$ cat config.mk
export PLATFORM = ihp-sg13g2
export DESIGN_NAME = rom_arbiter
export DESIGN_NICKNAME = d
export VERILOG_FILES = /design/src/rtl/rom_arbiter.sv
export SDC_FILE = /design/constraint.sdc
export NUM_CORES = 1
export LEC_CHECK = 0
export ABC_AREA = 1
export BUFFER_PORTS_ARGS = -buffer_cell sg13g2_buf_2
export CORE_ASPECT_RATIO = 0.6
export CORE_MARGIN = 25
export CORE_UTILIZATION = 50
export DETAILED_ROUTE_END_ITERATION = 8
export PLACE_DENSITY = 0.82
export SLEW_MARGIN = 20
export SYNTH_ARGS = -nofsm -noshare
export SYNTH_HDL_FRONTEND = slang
export SYNTH_SLANG_ARGS = --single-unit
export TNS_END_PERCENT = 10
$ cat constraint.sdc
create_clock -name clka -period 2.1 [get_ports clka]
set_input_delay 0.21 -clock clka [delete_from_list [all_inputs] [get_ports clka]]
set_output_delay 0.21 -clock clka [all_outputs]
set_load 0.05 [all_outputs]
$ cat src/rtl/rom_arbiter.sv
// Round-robin arbiter sharing one synchronous ROM read port among NREQ requesters.
// Each grant is tagged one-hot and the tag rides a shift pipeline to time rsp_valid.
module rom_arbiter #(
    parameter int unsigned NREQ       = 4,
    parameter int unsigned MXADRB     = 9,
    parameter int unsigned MXDATB     = 11,
    parameter int unsigned RD_LATENCY = 2
) (
    input  logic                     clka,
    input  logic                     rsta,
    input  logic [NREQ-1:0]          req,
    input  logic [NREQ*MXADRB-1:0]   req_adr,
    output logic [NREQ-1:0]          gnt,
    input  logic                     hold,
    output logic                     rom_ena,
    output logic [MXADRB-1:0]        rom_addra,
    input  logic [MXDATB-1:0]        rom_douta,
    output logic [NREQ-1:0]          rsp_valid,
    output logic [MXDATB-1:0]        rsp_data,
    input  logic                     cnt_clr,
    output logic [15:0]              gnt_count
);

    localparam int unsigned PTRW    = (NREQ > 1) ? $clog2(NREQ) : 1;
    localparam int unsigned NSTG    = RD_LATENCY + 1;
    localparam logic [15:0] CNT_MAX = 16'hFFFF;

    logic [PTRW-1:0]             ptr;
    logic [PTRW-1:0]             win_idx;
    logic                        win_vld;
    logic                        grant_vld;
    logic [MXADRB-1:0]           win_adr;
    logic [NSTG-1:0][NREQ-1:0]   tag_pipe;

    // First requesting index found when scanning upward from ptr with wraparound
    always_comb begin : rr_search
        int unsigned idx;
        logic [PTRW-1:0] idx_p;
        idx     = 0;
        idx_p   = '0;
        win_vld = 1'b0;
        win_idx = '0;
        for (int unsigned k = 0; k < NREQ; k++) begin
            idx = 32'(ptr) + k;
            if (idx >= NREQ) begin
                idx = idx - NREQ;
            end
            idx_p = PTRW'(idx);
            if (!win_vld && req[idx_p]) begin
                win_vld = 1'b1;
                win_idx = idx_p;
            end
        end
    end

    always_comb begin : adr_mux
        win_adr = '0;
        for (int unsigned i = 0; i < NREQ; i++) begin
            if (win_idx == PTRW'(i)) begin
                win_adr = req_adr[i*MXADRB +: MXADRB];
            end
        end
    end

    // Grant is combinational so the requester sees it in the same cycle it wins
    assign grant_vld = win_vld && !hold && !rsta;
    assign gnt       = grant_vld ? (NREQ'(1) << win_idx) : '0;
    assign rsp_valid = tag_pipe[NSTG-1];
    assign rsp_data  = rom_douta;

    always_ff @(posedge clka or posedge rsta) begin
        if (rsta) begin
            ptr       <= '0;
            rom_ena   <= 1'b0;
            rom_addra <= '0;
            tag_pipe  <= '0;
            gnt_count <= '0;
        end else begin
            rom_ena <= grant_vld;
            if (grant_vld) begin
                rom_addra <= win_adr;
                ptr       <= (win_idx == PTRW'(NREQ-1)) ? '0 : win_idx + PTRW'(1);
            end

            tag_pipe[0] <= gnt;
            for (int unsigned s = 1; s < NSTG; s++) begin
                tag_pipe[s] <= tag_pipe[s-1];
            end

            // Clear has priority over a grant landing on the same edge
            if (cnt_clr) begin
                gnt_count <= '0;
            end else if (grant_vld && (gnt_count != CNT_MAX)) begin
                gnt_count <= gnt_count + 16'd1;
            end
        end
    end

endmodule

==> summary.md, run 1 <==
| Metric | Value |
|---|---|
| Internal power | `around 1.8 mW` |
| Setup crit start | `ptr[0]` |
| Synth top area share | `roughly half` |
| Combinational Power Share | `between 40% and 50%` |
| Clock Latency Late Sink | `0.23 ns` |
| Share of layout cells above drive strength 1 | `24.9%` |
| Mapped Cells | `296` |
| CTS tree | `done` |
| Initial antenna violation count | `0` |
| Crit path time final | `1.91 ns` |
| Final ANT Viol Nets | `0` |
| Clock Tree Root | `buf_4` |
| PortBufs | `77` |
| Clk network pwr share | `11.6%` |
| DP HPWL | `7.46 mm` |
| Least-Margin Pin Slew | `between 0.2 and 0.25 ns` |
| Final WL | `roughly 9.0 mm` |
| Pwr/cell area | `575 nW/um2` |
| Worst Clk Skew | `0.00797 ns` |
| Worst min path class | `flip-flop to flip-flop` |
| Utilization after layout | `65.3%` |
| Max-cap viol count | `0` |
| Post-Syn Nets | `about 350` |
| Worst VDD drop | `8490 uV` |
| First-pass GRT wire length | `13.9 mm` |
| CTS H-tree lvls | `3` |
| Die Height | `119 um` |
| Max Fclk | `524 MHz` |
| Area contributors post-synth | `dfrbpq_1, nand2_1, nor2_1, nand3_1, a21oi_1` |
| P&R area growth vs syn | `20.7%` |
| Distinct cell type count after synthesis | `19` |
| P_sw | `0.986 mW` |
| Core area | `7340 um2` |
| Post-Syn Area | `3980 um2` |
| Largest area contributor in the netlist | `dfrbpq_1` |
| Final setup viols | `0` |
| Avg Cell Area, Syn | `13.4 um2` |
| R2r startpoint | `gnt_count[0]` |
| Tap cells | `0` |
| NumNets Final | `about 440` |
| DR WL Metal4 | `approximately 160 um` |
| Final hold vios | `0` |
| Aggregate global-route resource usage | `6.33%` |
| Reg-to-reg setup timing slack | `0.20 ns` |
| Status | `finished, final reports clean` |
| Largest net degree at the start of global routing | `9` |
| Cell Count, Final, Fillers Out | `roughly 380` |
| Via count | `between 2000 and 2500` |
| Die X | `165 um` |
| Die area | `19700 um2` |
| Max Slew Vio Count | `0` |
| CP Cell Sequence | `buf_2, nor2_1, a21oi_1, nand2_1, nand2_1, inv_1, nand2_1, o21ai_1, a21oi_2, inv_1, nor2_2, nand2_1, inv_1, buf_2` |
| Startpoint types | `flip-flop` |
| Sequential Power Share | `about half` |
| Leak | `178 nW` |
| Final Wtd Congestion | `0.586` |
| DR WL Metal3 | `4.49 mm` |
| Synth Register Bits | `40` |
| Via density | `5.64` |
| Critical path peak fanout | `8` |
| Max-fanout violation count | `0` |
| WS Path Type | `flip-flop to primary output` |
| Crit-path max cell delay | `0.21 ns` |
| Gr ovfl total | `0` |
| Residual DRC | `0` |
| Cell repeated most along the worst path | `nand2_1` |
| Std cell rows | `17` |
| WL/cell | `about 24 um` |
| 1st-iter DRT viols | `78` |
| CTS Hold Bufs | `0` |
| Longest Clk Path Bufs | `2` |
| Net Sw Frac | `around 36%` |
| Clock sink total | `40` |
| DP Cell Count | `371` |
| Inserted Clock Buffers | `9` |
| Clk pin slew, worst setup/hold paths | `0.05 ns` |
| Crit path capture type | `primary output` |
| Final period util | `91.0%` |
| Worst EP arrival | `1.70 ns` |
| Register area share after synthesis | `49.3%` |
| Starting Density | `54.2%` |
| Worst Path Required | `1.89 ns` |
| Antenna diodes | `0` |
| Warnings, synthesis | `1` |
| Detailed Routing Iterations Pass 1 | `4` |
| Metal2 WL | `4.34 mm` |
| Fillcell total | `a little over 400` |
| Vias in the first global route | `2197` |
| Slowest-stage cell, CP | `dfrbpq_1` |
| Setup TNS | `0 ns` |
| Max-slew headroom | `about nine tenths` |
| Hold path start | `tag_pipe[1]` |
| I/O pin total | `100` |
-- cell usage in the layout (no fill, tap or decap) --
cell type	count
dfrbpq_1	40
buf_2	78
buf_1	21
nand4_1	3
nor2_1	38
nor2_2	1
a21oi_1	17
nor2b_1	10
and2_1	1
nand2_2	3
nand2b_1	1
nand2_1	75
inv_1	30
o21ai_1	5
a21oi_2	1
nor3_1	14
nor3_2	3
buf_4	9
xnor2_1	1
nor4_1	1
nand3_1	29
-- cell families (layout without fill, tap and decap cells) --
| logic type | Yosys count | in the layout | synth area share (%) |
|---|---|---|---|
| xor+xnor | 1 | 1 | 0.365 |
| simple gates | 179 | 179 | 36.5 |
| flops | 40 | 40 | 49.3 |
| buf+inv | 53 | 138 | 8.58 |
| compound gates | 23 | 23 | 5.25 |
-- stage by stage --
stage          worst slack [ns]  hold slack (ns)  power [mW]  cell area, um2
4_1_cts                  0.0187            0.189        2.75            4780
5_1_grt                 -0.0254            0.193        2.93            4800
3_3_place_gp              0.319            0.184        2.39            4650
2_1_floorplan           0.00852            0.184        2.11            3980
6_report                  0.190            0.187        2.76            4800
3_5_place_dp              0.165            0.184        2.43            4650
-- state kept, by name, summed over array words and instances (netlist names) --
register   flops
rom_addra      9
rsp_valid      4
tag_pipe       8
gnt_count     16
rom_ena        1
ptr            2
-- final cells by class --
class / count / area (um2) / share of cell area (%)
clock buffer: 9 / 131 / 2.72
multi-input combinational: 203 / 1680 / 35.1
inverter: 30 / 163 / 3.40
timing repair buffer: 99 / 860 / 17.9
sequential: 40 / 1960 / 40.8
-- routing by layer --
metal | vias up | part of all wire (%) | track usage, %
Metal5 | - | 0 | 0
Metal1 | 1139 | - | -
Metal4 | 0 | 1.8 | 0.0231
Metal3 | 44 | 50 | 11.2
Metal2 | 967 | 48 | 14.5
-- cells in the mapped netlist, drive strengths merged --
cell type  instances
nand4              3
dfrbpq            40
inv               30
o21ai              5
nand2             78
nor4               1
nand2b             1
buf               23
and2               1
xnor2              1
a21oi             18
nand3             29
nor3              17
nor2              39
nor2b             10
-- worst paths after layout --
path	depth (start not counted)	end
max	14	gnt[1]
min	0	tag_pipe[5]
max reg2reg	11	gnt_count[5]
min reg2reg	0	tag_pipe[5]
max in group asynchronous	4	rom_ena
min in group asynchronous	2	rsp_valid[0]
-- worst max-delay path, delay by kind of cell, from the launching register on --
family,cells,cell delay [ns]
AOI/OAI and AO/OA,3,0.32
buffers and inverters,5,0.49
DFF,1,0.21
and+or+nand+nor,6,0.45
-- repair_timing --
| item | in CTS | in global routing |
|---|---|---|
| gates resized for setup | 0 | 3 |
| setup buffers | 0 | 1 |
| endpoints found under the setup margin | 0 | 19 |
-- power groups by stage --
stage,clock network (mW),logic (mW),registers [mW]
after floorplan,0,0.632,1.48
after global placement,0,1.05,1.34
after detailed placement,0,1.09,1.34
after CTS,0.324,1.09,1.33
after global routing,0.358,1.23,1.34
final,0.318,1.11,1.33
No activity file was read; power rests on OpenSTA's default activity.
==> run 2, diff against run 1 <==
Clock period 2.1 ns to 2.4 ns, I/O delays scaled along.
==> summary.md, run 2 (same netlist as run 1, synthesis figures left out) <==
| Metric | Value |
|---|---|
| Max-cap viol count | `0 (unchanged)` |
| 1st-iter DRT viols | `85 (was 78)` |
| DP HPWL | `7.44 mm (was 7.46 mm)` |
| Final hold vios | `0 (unchanged)` |
| Clk network pwr share | `11.6% (about the same)` |
| Vias in the first global route | `2192 (was 2197)` |
| Largest Register | `gnt_count (unchanged)` |
| Metal2 WL | `4.43 mm (was 4.34 mm)` |
| Design area | `4780 um2 (was 4800 um2)` |
| CTS Hold Bufs | `0 (unchanged)` |
| Pwr/cell area | `502 nW/um2 (was 575 nW/um2)` |
| Internal power | `1.54 mW (was 1.77 mW)` |
| NumNets Final | `436 (was 438)` |
| CTS H-tree lvls | `3 (unchanged)` |
| Inserted Clock Buffers | `9 (unchanged)` |
| CP Cell Sequence | `nand2_2, nor3_2, nand4_1, nor3_2, nand4_1, nor3_2, nand3_1, nand2_2, buf_1, buf_1, nand3_1, nand2_1 (was buf_2, nor2_1, a21oi_1, nand2_1, nand2_1, inv_1, nand2_1, o21ai_1, a21oi_2, inv_1, nor2_2, nand2_1, inv_1, buf_2)` |
| Least-Margin Pin Slew | `0.271 ns (was 0.234 ns)` |
| Crit-path max cell delay | `0.28 ns (was 0.21 ns)` |
| DP Cell Count | `370 (was 371)` |
| WL/cell | `23.6 um (about the same)` |
| Final Wtd Congestion | `0.585 (was 0.586)` |
| RSZ-0062 raised after global routing | `false` |
| Crit path capture type | `flip-flop (was primary output)` |
| Detailed Routing Iterations Pass 1 | `4 (unchanged)` |
| P_sw | `0.854 mW (was 0.986 mW)` |
| Clock Latency Late Sink | `0.23 ns (about the same)` |
| Worst Clk Skew | `0.00653 ns (was 0.00797 ns)` |
| PortBufs | `77 (unchanged)` |
| I/O pin total | `100 (unchanged)` |
| Largest net degree at the start of global routing | `9 (unchanged)` |
| Clock sink total | `40 (unchanged)` |
| Max-slew headroom | `89.2% (was 90.7%)` |
| Tap cells | `0 (unchanged)` |
| Via count | `2075 (was 2150)` |
| Crit path time final | `2.14 ns` |
| Critical path peak fanout | `8 (unchanged)` |
| Worst Path Required | `2.50 ns (was 1.89 ns)` |
| Max Fclk | `468 MHz` |
| Longest Clk Path Bufs | `2 (unchanged)` |
| Status | `finished, final reports clean (unchanged)` |
| First-pass GRT wire length | `13.9 mm (about the same)` |
| Largest regs | `gnt_count x16, rom_addra x9, tag_pipe x8 (unchanged)` |
| Leak | `185 nW (was 178 nW)` |
| Die area | `19700 um2 (unchanged)` |
| Net Sw Frac | `35.6% (was 35.8%)` |
| Die Height | `119 um (unchanged)` |
| Antenna diodes | `0 (unchanged)` |
| Cell repeated most along the worst path | `nor3_2 (was nand2_1)` |
| Combinational Power Share | `40.0% (was 40.3%)` |
| Initial antenna violation count | `0 (unchanged)` |
| Sequential Power Share | `48.4% (was 48.2%)` |
| Clk pin slew, worst setup/hold paths | `0.04 ns (was 0.05 ns)` |
| Leading cell type in the layout, fill and taps excluded | `buf_2 (unchanged)` |
| Most frequent cells in the layout | `buf_2, nand2_1, dfrbpq_1 (unchanged)` |
| Final WL | `8.95 mm (was 8.99 mm)` |
| CTS tree | `done (unchanged)` |
| Worst EP arrival | `2.24 ns (was 1.70 ns)` |
| Gr ovfl total | `0 (unchanged)` |
| Final ANT Viol Nets | `0 (unchanged)` |
| Share of layout cells above drive strength 1 | `24.5% (was 24.9%)` |
| Std cell rows | `17 (unchanged)` |
| Setup TNS | `0 ns (unchanged)` |
| Final period util | `89.1%` |
| Slowest-stage cell, CP | `nand4_1 (was dfrbpq_1)` |
| Worst VDD drop | `6400 uV (was 8490 uV)` |
| P&R area growth vs syn | `20.1% (was 20.7%)` |
| Cell Count, Final, Fillers Out | `379 (was 381)` |
| Residual DRC | `0 (unchanged)` |
| Startpoint types | `flip-flop (unchanged)` |
| Aggregate global-route resource usage | `6.34% (was 6.33%)` |
| Max Slew Vio Count | `0 (unchanged)` |
| Max-fanout violation count | `0 (unchanged)` |
| Core area | `7340 um2 (unchanged)` |
| Max reg flops | `16 (unchanged)` |
| Setup repair bufs after CTS | `0 (unchanged)` |
| Worst min path class | `flip-flop to flip-flop (unchanged)` |
| DR WL Metal4 | `79 um (was 164 um)` |
| Starting Density | `54.2% (unchanged)` |
| Clock Tree Root | `buf_4 (unchanged)` |
| DR WL Metal3 | `4.44 mm (was 4.49 mm)` |
| Via density | `5.47 (was 5.64)` |
| Final setup viols | `0 (unchanged)` |
| Die X | `165 um (unchanged)` |
| Utilization after layout | `65.1% (was 65.3%)` |
| WS Path Type | `flip-flop to flip-flop (was flip-flop to primary output)` |
| Placed Instance Area | `4640 um2 (was 4650 um2)` |
-- run 2: through the flow --
step | setup WS [ns] | total power [mW] | hold slack, ns
2_1_floorplan | 0.279 | 1.85 | 0.184
5_1_grt | 0.0322 | 2.55 | 0.190
6_report | 0.263 | 2.40 | 0.192
4_1_cts | 0.282 | 2.40 | 0.191
3_3_place_gp | 0.480 | 2.09 | 0.184
3_5_place_dp | 0.343 | 2.12 | 0.184
-- run 2: final timing paths --
check / start / end / slack [ns] / cells after the start
worst min register to register: tag_pipe[0] / tag_pipe[4] / 0.19 / 0
worst max register to register: gnt_count[0] / gnt_count[1] / 0.26 / 12
worst max-delay path: gnt_count[0] / gnt_count[1] / 0.26 / 12
max in group asynchronous: rsta / rom_addra[5] / 1.40 / 5
min in group asynchronous: rsta / gnt_count[4] / 0.46 / 3
worst min-delay path: tag_pipe[0] / tag_pipe[4] / 0.19 / 0
-- run 2: layout make-up --
cell class	instances	area [um2]
fill	382	2570
inverter	30	163
multi-input combinational	203	1680
sequential	40	1960
clock buffer	9	131
timing repair buffer	97	844
-- run 2: routing by layer --
| layer | vias to the layer above | track usage (%) | share of wire (%) |
|---|---|---|---|
| Metal1 | 1129 | - | - |
| Metal2 | 916 | 13.9 | 49 |
| Metal3 | 28 | 11.7 | 50 |
| Metal4 | 2 | 0.0231 | 0.88 |
| Metal5 | - | 0 | 0.034 |
-- run 2: repair_timing --
action,CTS,global route
hold endpoints to repair,0,0
setup endpoints to repair,0,1
gates resized for setup,0,1
-- run 2: power groups by stage --
stage / Sequential, mW / Combinational, mW / Clock (mW)
after detailed placement: 1.17 / 0.948 / 0
after global routing: 1.17 / 1.07 / 0.313
final: 1.16 / 0.958 / 0.279
after floorplan: 1.29 / 0.553 / 0
after CTS: 1.16 / 0.948 / 0.288
after global placement: 1.17 / 0.924 / 0
-- run 2: critical path: cells and delay by family (launching register included) --
kind	cells	cell delay (ns)
buffers and inverters	2	0.35
and+or+nand+nor	10	1.42
DFF	1	0.25
==> run 3, diff against run 2 <==
Settings changed: PLACE_DENSITY 0.82 to 0.83.
Clock period 2.4 ns to 2 ns, I/O delays scaled along.
==> summary.md, run 3 (same netlist as run 1, synthesis figures left out) <==
| Metric | Value |
|---|---|
| Net Sw Frac | `35.7% (was 35.6%)` |
| Max-fanout violation count | `0 (unchanged)` |
| Vias in the first global route | `2244 (was 2192)` |
| Core area | `7340 um2 (unchanged)` |
| WL/cell | `23.8 um (was 23.6 um)` |
| Residual DRC | `0 (unchanged)` |
| Final period util | `94.6% (was 89.1%)` |
| Worst min path class | `flip-flop to flip-flop (unchanged)` |
| Starting Density | `54.2% (unchanged)` |
| PortBufs | `77 (unchanged)` |
| Via count | `2137 (was 2075)` |
| WS Path Type | `flip-flop to flip-flop (unchanged)` |
| Largest net degree at the start of global routing | `9 (unchanged)` |
| Placed Instance Area | `4650 um2 (was 4640 um2)` |
| Final hold vios | `0 (unchanged)` |
| P&R area growth vs syn | `22.7% (was 20.1%)` |
| CTS H-tree lvls | `3 (unchanged)` |
| DR WL Metal3 | `4.53 mm (was 4.44 mm)` |
| Die X | `165 um (unchanged)` |
| CP Cell Sequence | `nand2_2, nor3_2, nand4_1, nor3_2, nand4_1, buf_2, nor3_2, nand3_1, nand2_2, nand2_2, buf_4, nand2_1, nand2_1 (was nand2_2, nor3_2, nand4_1, nor3_2, nand4_1, nor3_2, nand3_1, nand2_2, buf_1, buf_1, nand3_1, nand2_1)` |
| Die Height | `119 um (unchanged)` |
| Leak | `180 nW (was 185 nW)` |
| Sequential Power Share | `47.6% (was 48.4%)` |
| Antenna diodes | `0 (unchanged)` |
| RSZ-0062 raised after global routing | `true (was false)` |
| DP Cell Count | `370 (unchanged)` |
| Final ANT Viol Nets | `0 (unchanged)` |
| NumNets Final | `444 (was 436)` |
| Most frequent cells in the layout | `buf_2, nand2_1, nor2_1 (was buf_2, nand2_1, dfrbpq_1)` |
| First-pass GRT wire length | `14.2 mm (was 13.9 mm)` |
| Max-slew headroom | `91.3% (was 89.2%)` |
| Worst EP arrival | `2.00 ns (was 2.24 ns)` |
| 1st-iter DRT viols | `67 (was 85)` |
| Internal power | `1.89 mW (was 1.54 mW)` |
| Startpoint types | `flip-flop (unchanged)` |
| Largest Register | `gnt_count (unchanged)` |
| Detailed Routing Iterations Pass 1 | `4 (unchanged)` |
| Inserted Clock Buffers | `9 (unchanged)` |
| Total power | `2.94 mW (was 2.40 mW)` |
| Clk pin slew, worst setup/hold paths | `0.04 ns (about the same)` |
| CTS tree | `done (unchanged)` |
| Share of layout cells above drive strength 1 | `26.9% (was 24.5%)` |
| Post-place setup slack | `0.0644 ns (was 0.343 ns)` |
| Setup slack after layout | `0.108 ns (was 0.263 ns)` |
| Max Fclk | `529 MHz (was 468 MHz)` |
| Pwr/cell area | `603 nW/um2 (was 502 nW/um2)` |
| Final setup viols | `0 (unchanged)` |
| CTS Hold Bufs | `0 (unchanged)` |
| Final Wtd Congestion | `0.582 (was 0.585)` |
| Highest routed layer | `Metal4 (was Metal5)` |
| Status | `finished, final reports clean (unchanged)` |
| Clk network pwr share | `11.3% (was 11.6%)` |
| Max-cap viol count | `0 (unchanged)` |
| Longest Clk Path Bufs | `2 (unchanged)` |
| Cell Count, Final, Fillers Out | `387 (was 379)` |
| Setup TNS | `0 ns (unchanged)` |
| Max reg flops | `16 (unchanged)` |
| Leading cell type in the layout, fill and taps excluded | `buf_2 (unchanged)` |
| I/O pin total | `100 (unchanged)` |
| Metal2 WL | `4.66 mm (was 4.43 mm)` |
| Utilization after layout | `66.5% (was 65.1%)` |
| Gr ovfl total | `0 (unchanged)` |
| Combinational Power Share | `41.1% (was 40.0%)` |
| Slowest-stage cell, CP | `dfrbpq_2 (was nand4_1)` |
| Final WL | `9.23 mm (was 8.95 mm)` |
| Crit path time final | `1.89 ns (was 2.14 ns)` |
| Worst Clk Skew | `0.00665 ns (was 0.00653 ns)` |
| Initial antenna violation count | `0 (unchanged)` |
| Std cell rows | `17 (unchanged)` |
| Clock sink total | `40 (unchanged)` |
| DP HPWL | `7.61 mm (was 7.44 mm)` |
| Crit path capture type | `flip-flop (unchanged)` |
| P_sw | `1.05 mW (was 0.854 mW)` |
| Hold slack | `0.193 ns (was 0.192 ns)` |
| Die area | `19700 um2 (unchanged)` |
| Design area | `4880 um2 (was 4780 um2)` |
| Least-Margin Pin Slew | `0.219 ns (was 0.271 ns)` |
| Largest regs | `gnt_count x16, rom_addra x9, tag_pipe x8 (unchanged)` |
| Via density | `5.52 (was 5.47)` |
| Worst Path Required | `2.11 ns (was 2.50 ns)` |
| Aggregate global-route resource usage | `6.49% (was 6.34%)` |
| Clock Latency Late Sink | `0.22 ns (was 0.23 ns)` |
| Worst VDD drop | `6760 uV (was 6400 uV)` |
| Tap cells | `0 (unchanged)` |
| Critical path peak fanout | `8 (unchanged)` |
| Clock Tree Root | `buf_4 (unchanged)` |
| DR WL Metal4 | `47 um (was 79 um)` |
| Max Slew Vio Count | `0 (unchanged)` |
| Crit-path max cell delay | `0.22 ns (was 0.28 ns)` |
==> run 3: power groups by stage <==
stage                     Combinational, mW  Sequential, mW  Clock [mW]
after global routing                   1.35            1.42       0.373
final                                  1.21            1.40       0.334
after floorplan                       0.663            1.55           0
after global placement                 1.12            1.40           0
after detailed placement               1.15            1.41           0
after CTS                              1.16            1.40       0.342
==> run 3: critical path, delay by kind of cell (launching register included) <==
family / cells / cell delay (ns)
flops: 1 / 0.22
simple gates: 11 / 1.29
buf+inv: 2 / 0.26
==> run 3: layer usage <==
layer	vias to the layer above	global-route usage (%)
Metal1	1146	-
Metal2	967	14.5
Metal3	24	11.7
Metal4	0	0.0923
Metal5	-	0
==> run 3: cell type report <==
| class | instances | area (um2) |
|---|---|---|
| inverter | 30 | 165 |
| sequential | 40 | 1970 |
| clock buffer | 9 | 131 |
| fill | 372 | 2460 |
| timing repair buffer | 105 | 933 |
| multi-input combinational | 203 | 1680 |
==> run 3: timing repair <==
| item | CTS | global route |
|---|---|---|
| setup buffers | 0 | 8 |
| cloned | 0 | 0 |
| endpoints found under the setup margin | 1 | 27 |
| endpoints found under the hold margin | 0 | 0 |
| pin swaps | 0 | 3 |
| resized for setup | 1 | 10 |
==> run 3: final timing paths <==
path                               from            end  cells after the start  slack, ns
max reg2reg                gnt_count[0]  gnt_count[10]                     13       0.11
max in group asynchronous          rsta  gnt_count[11]                      6       0.85
max                        gnt_count[0]  gnt_count[10]                     13       0.11
min in group asynchronous          rsta        rom_ena                      3       0.40
min                         tag_pipe[0]    tag_pipe[4]                      0       0.19
min reg2reg                 tag_pipe[0]    tag_pipe[4]                      0       0.19
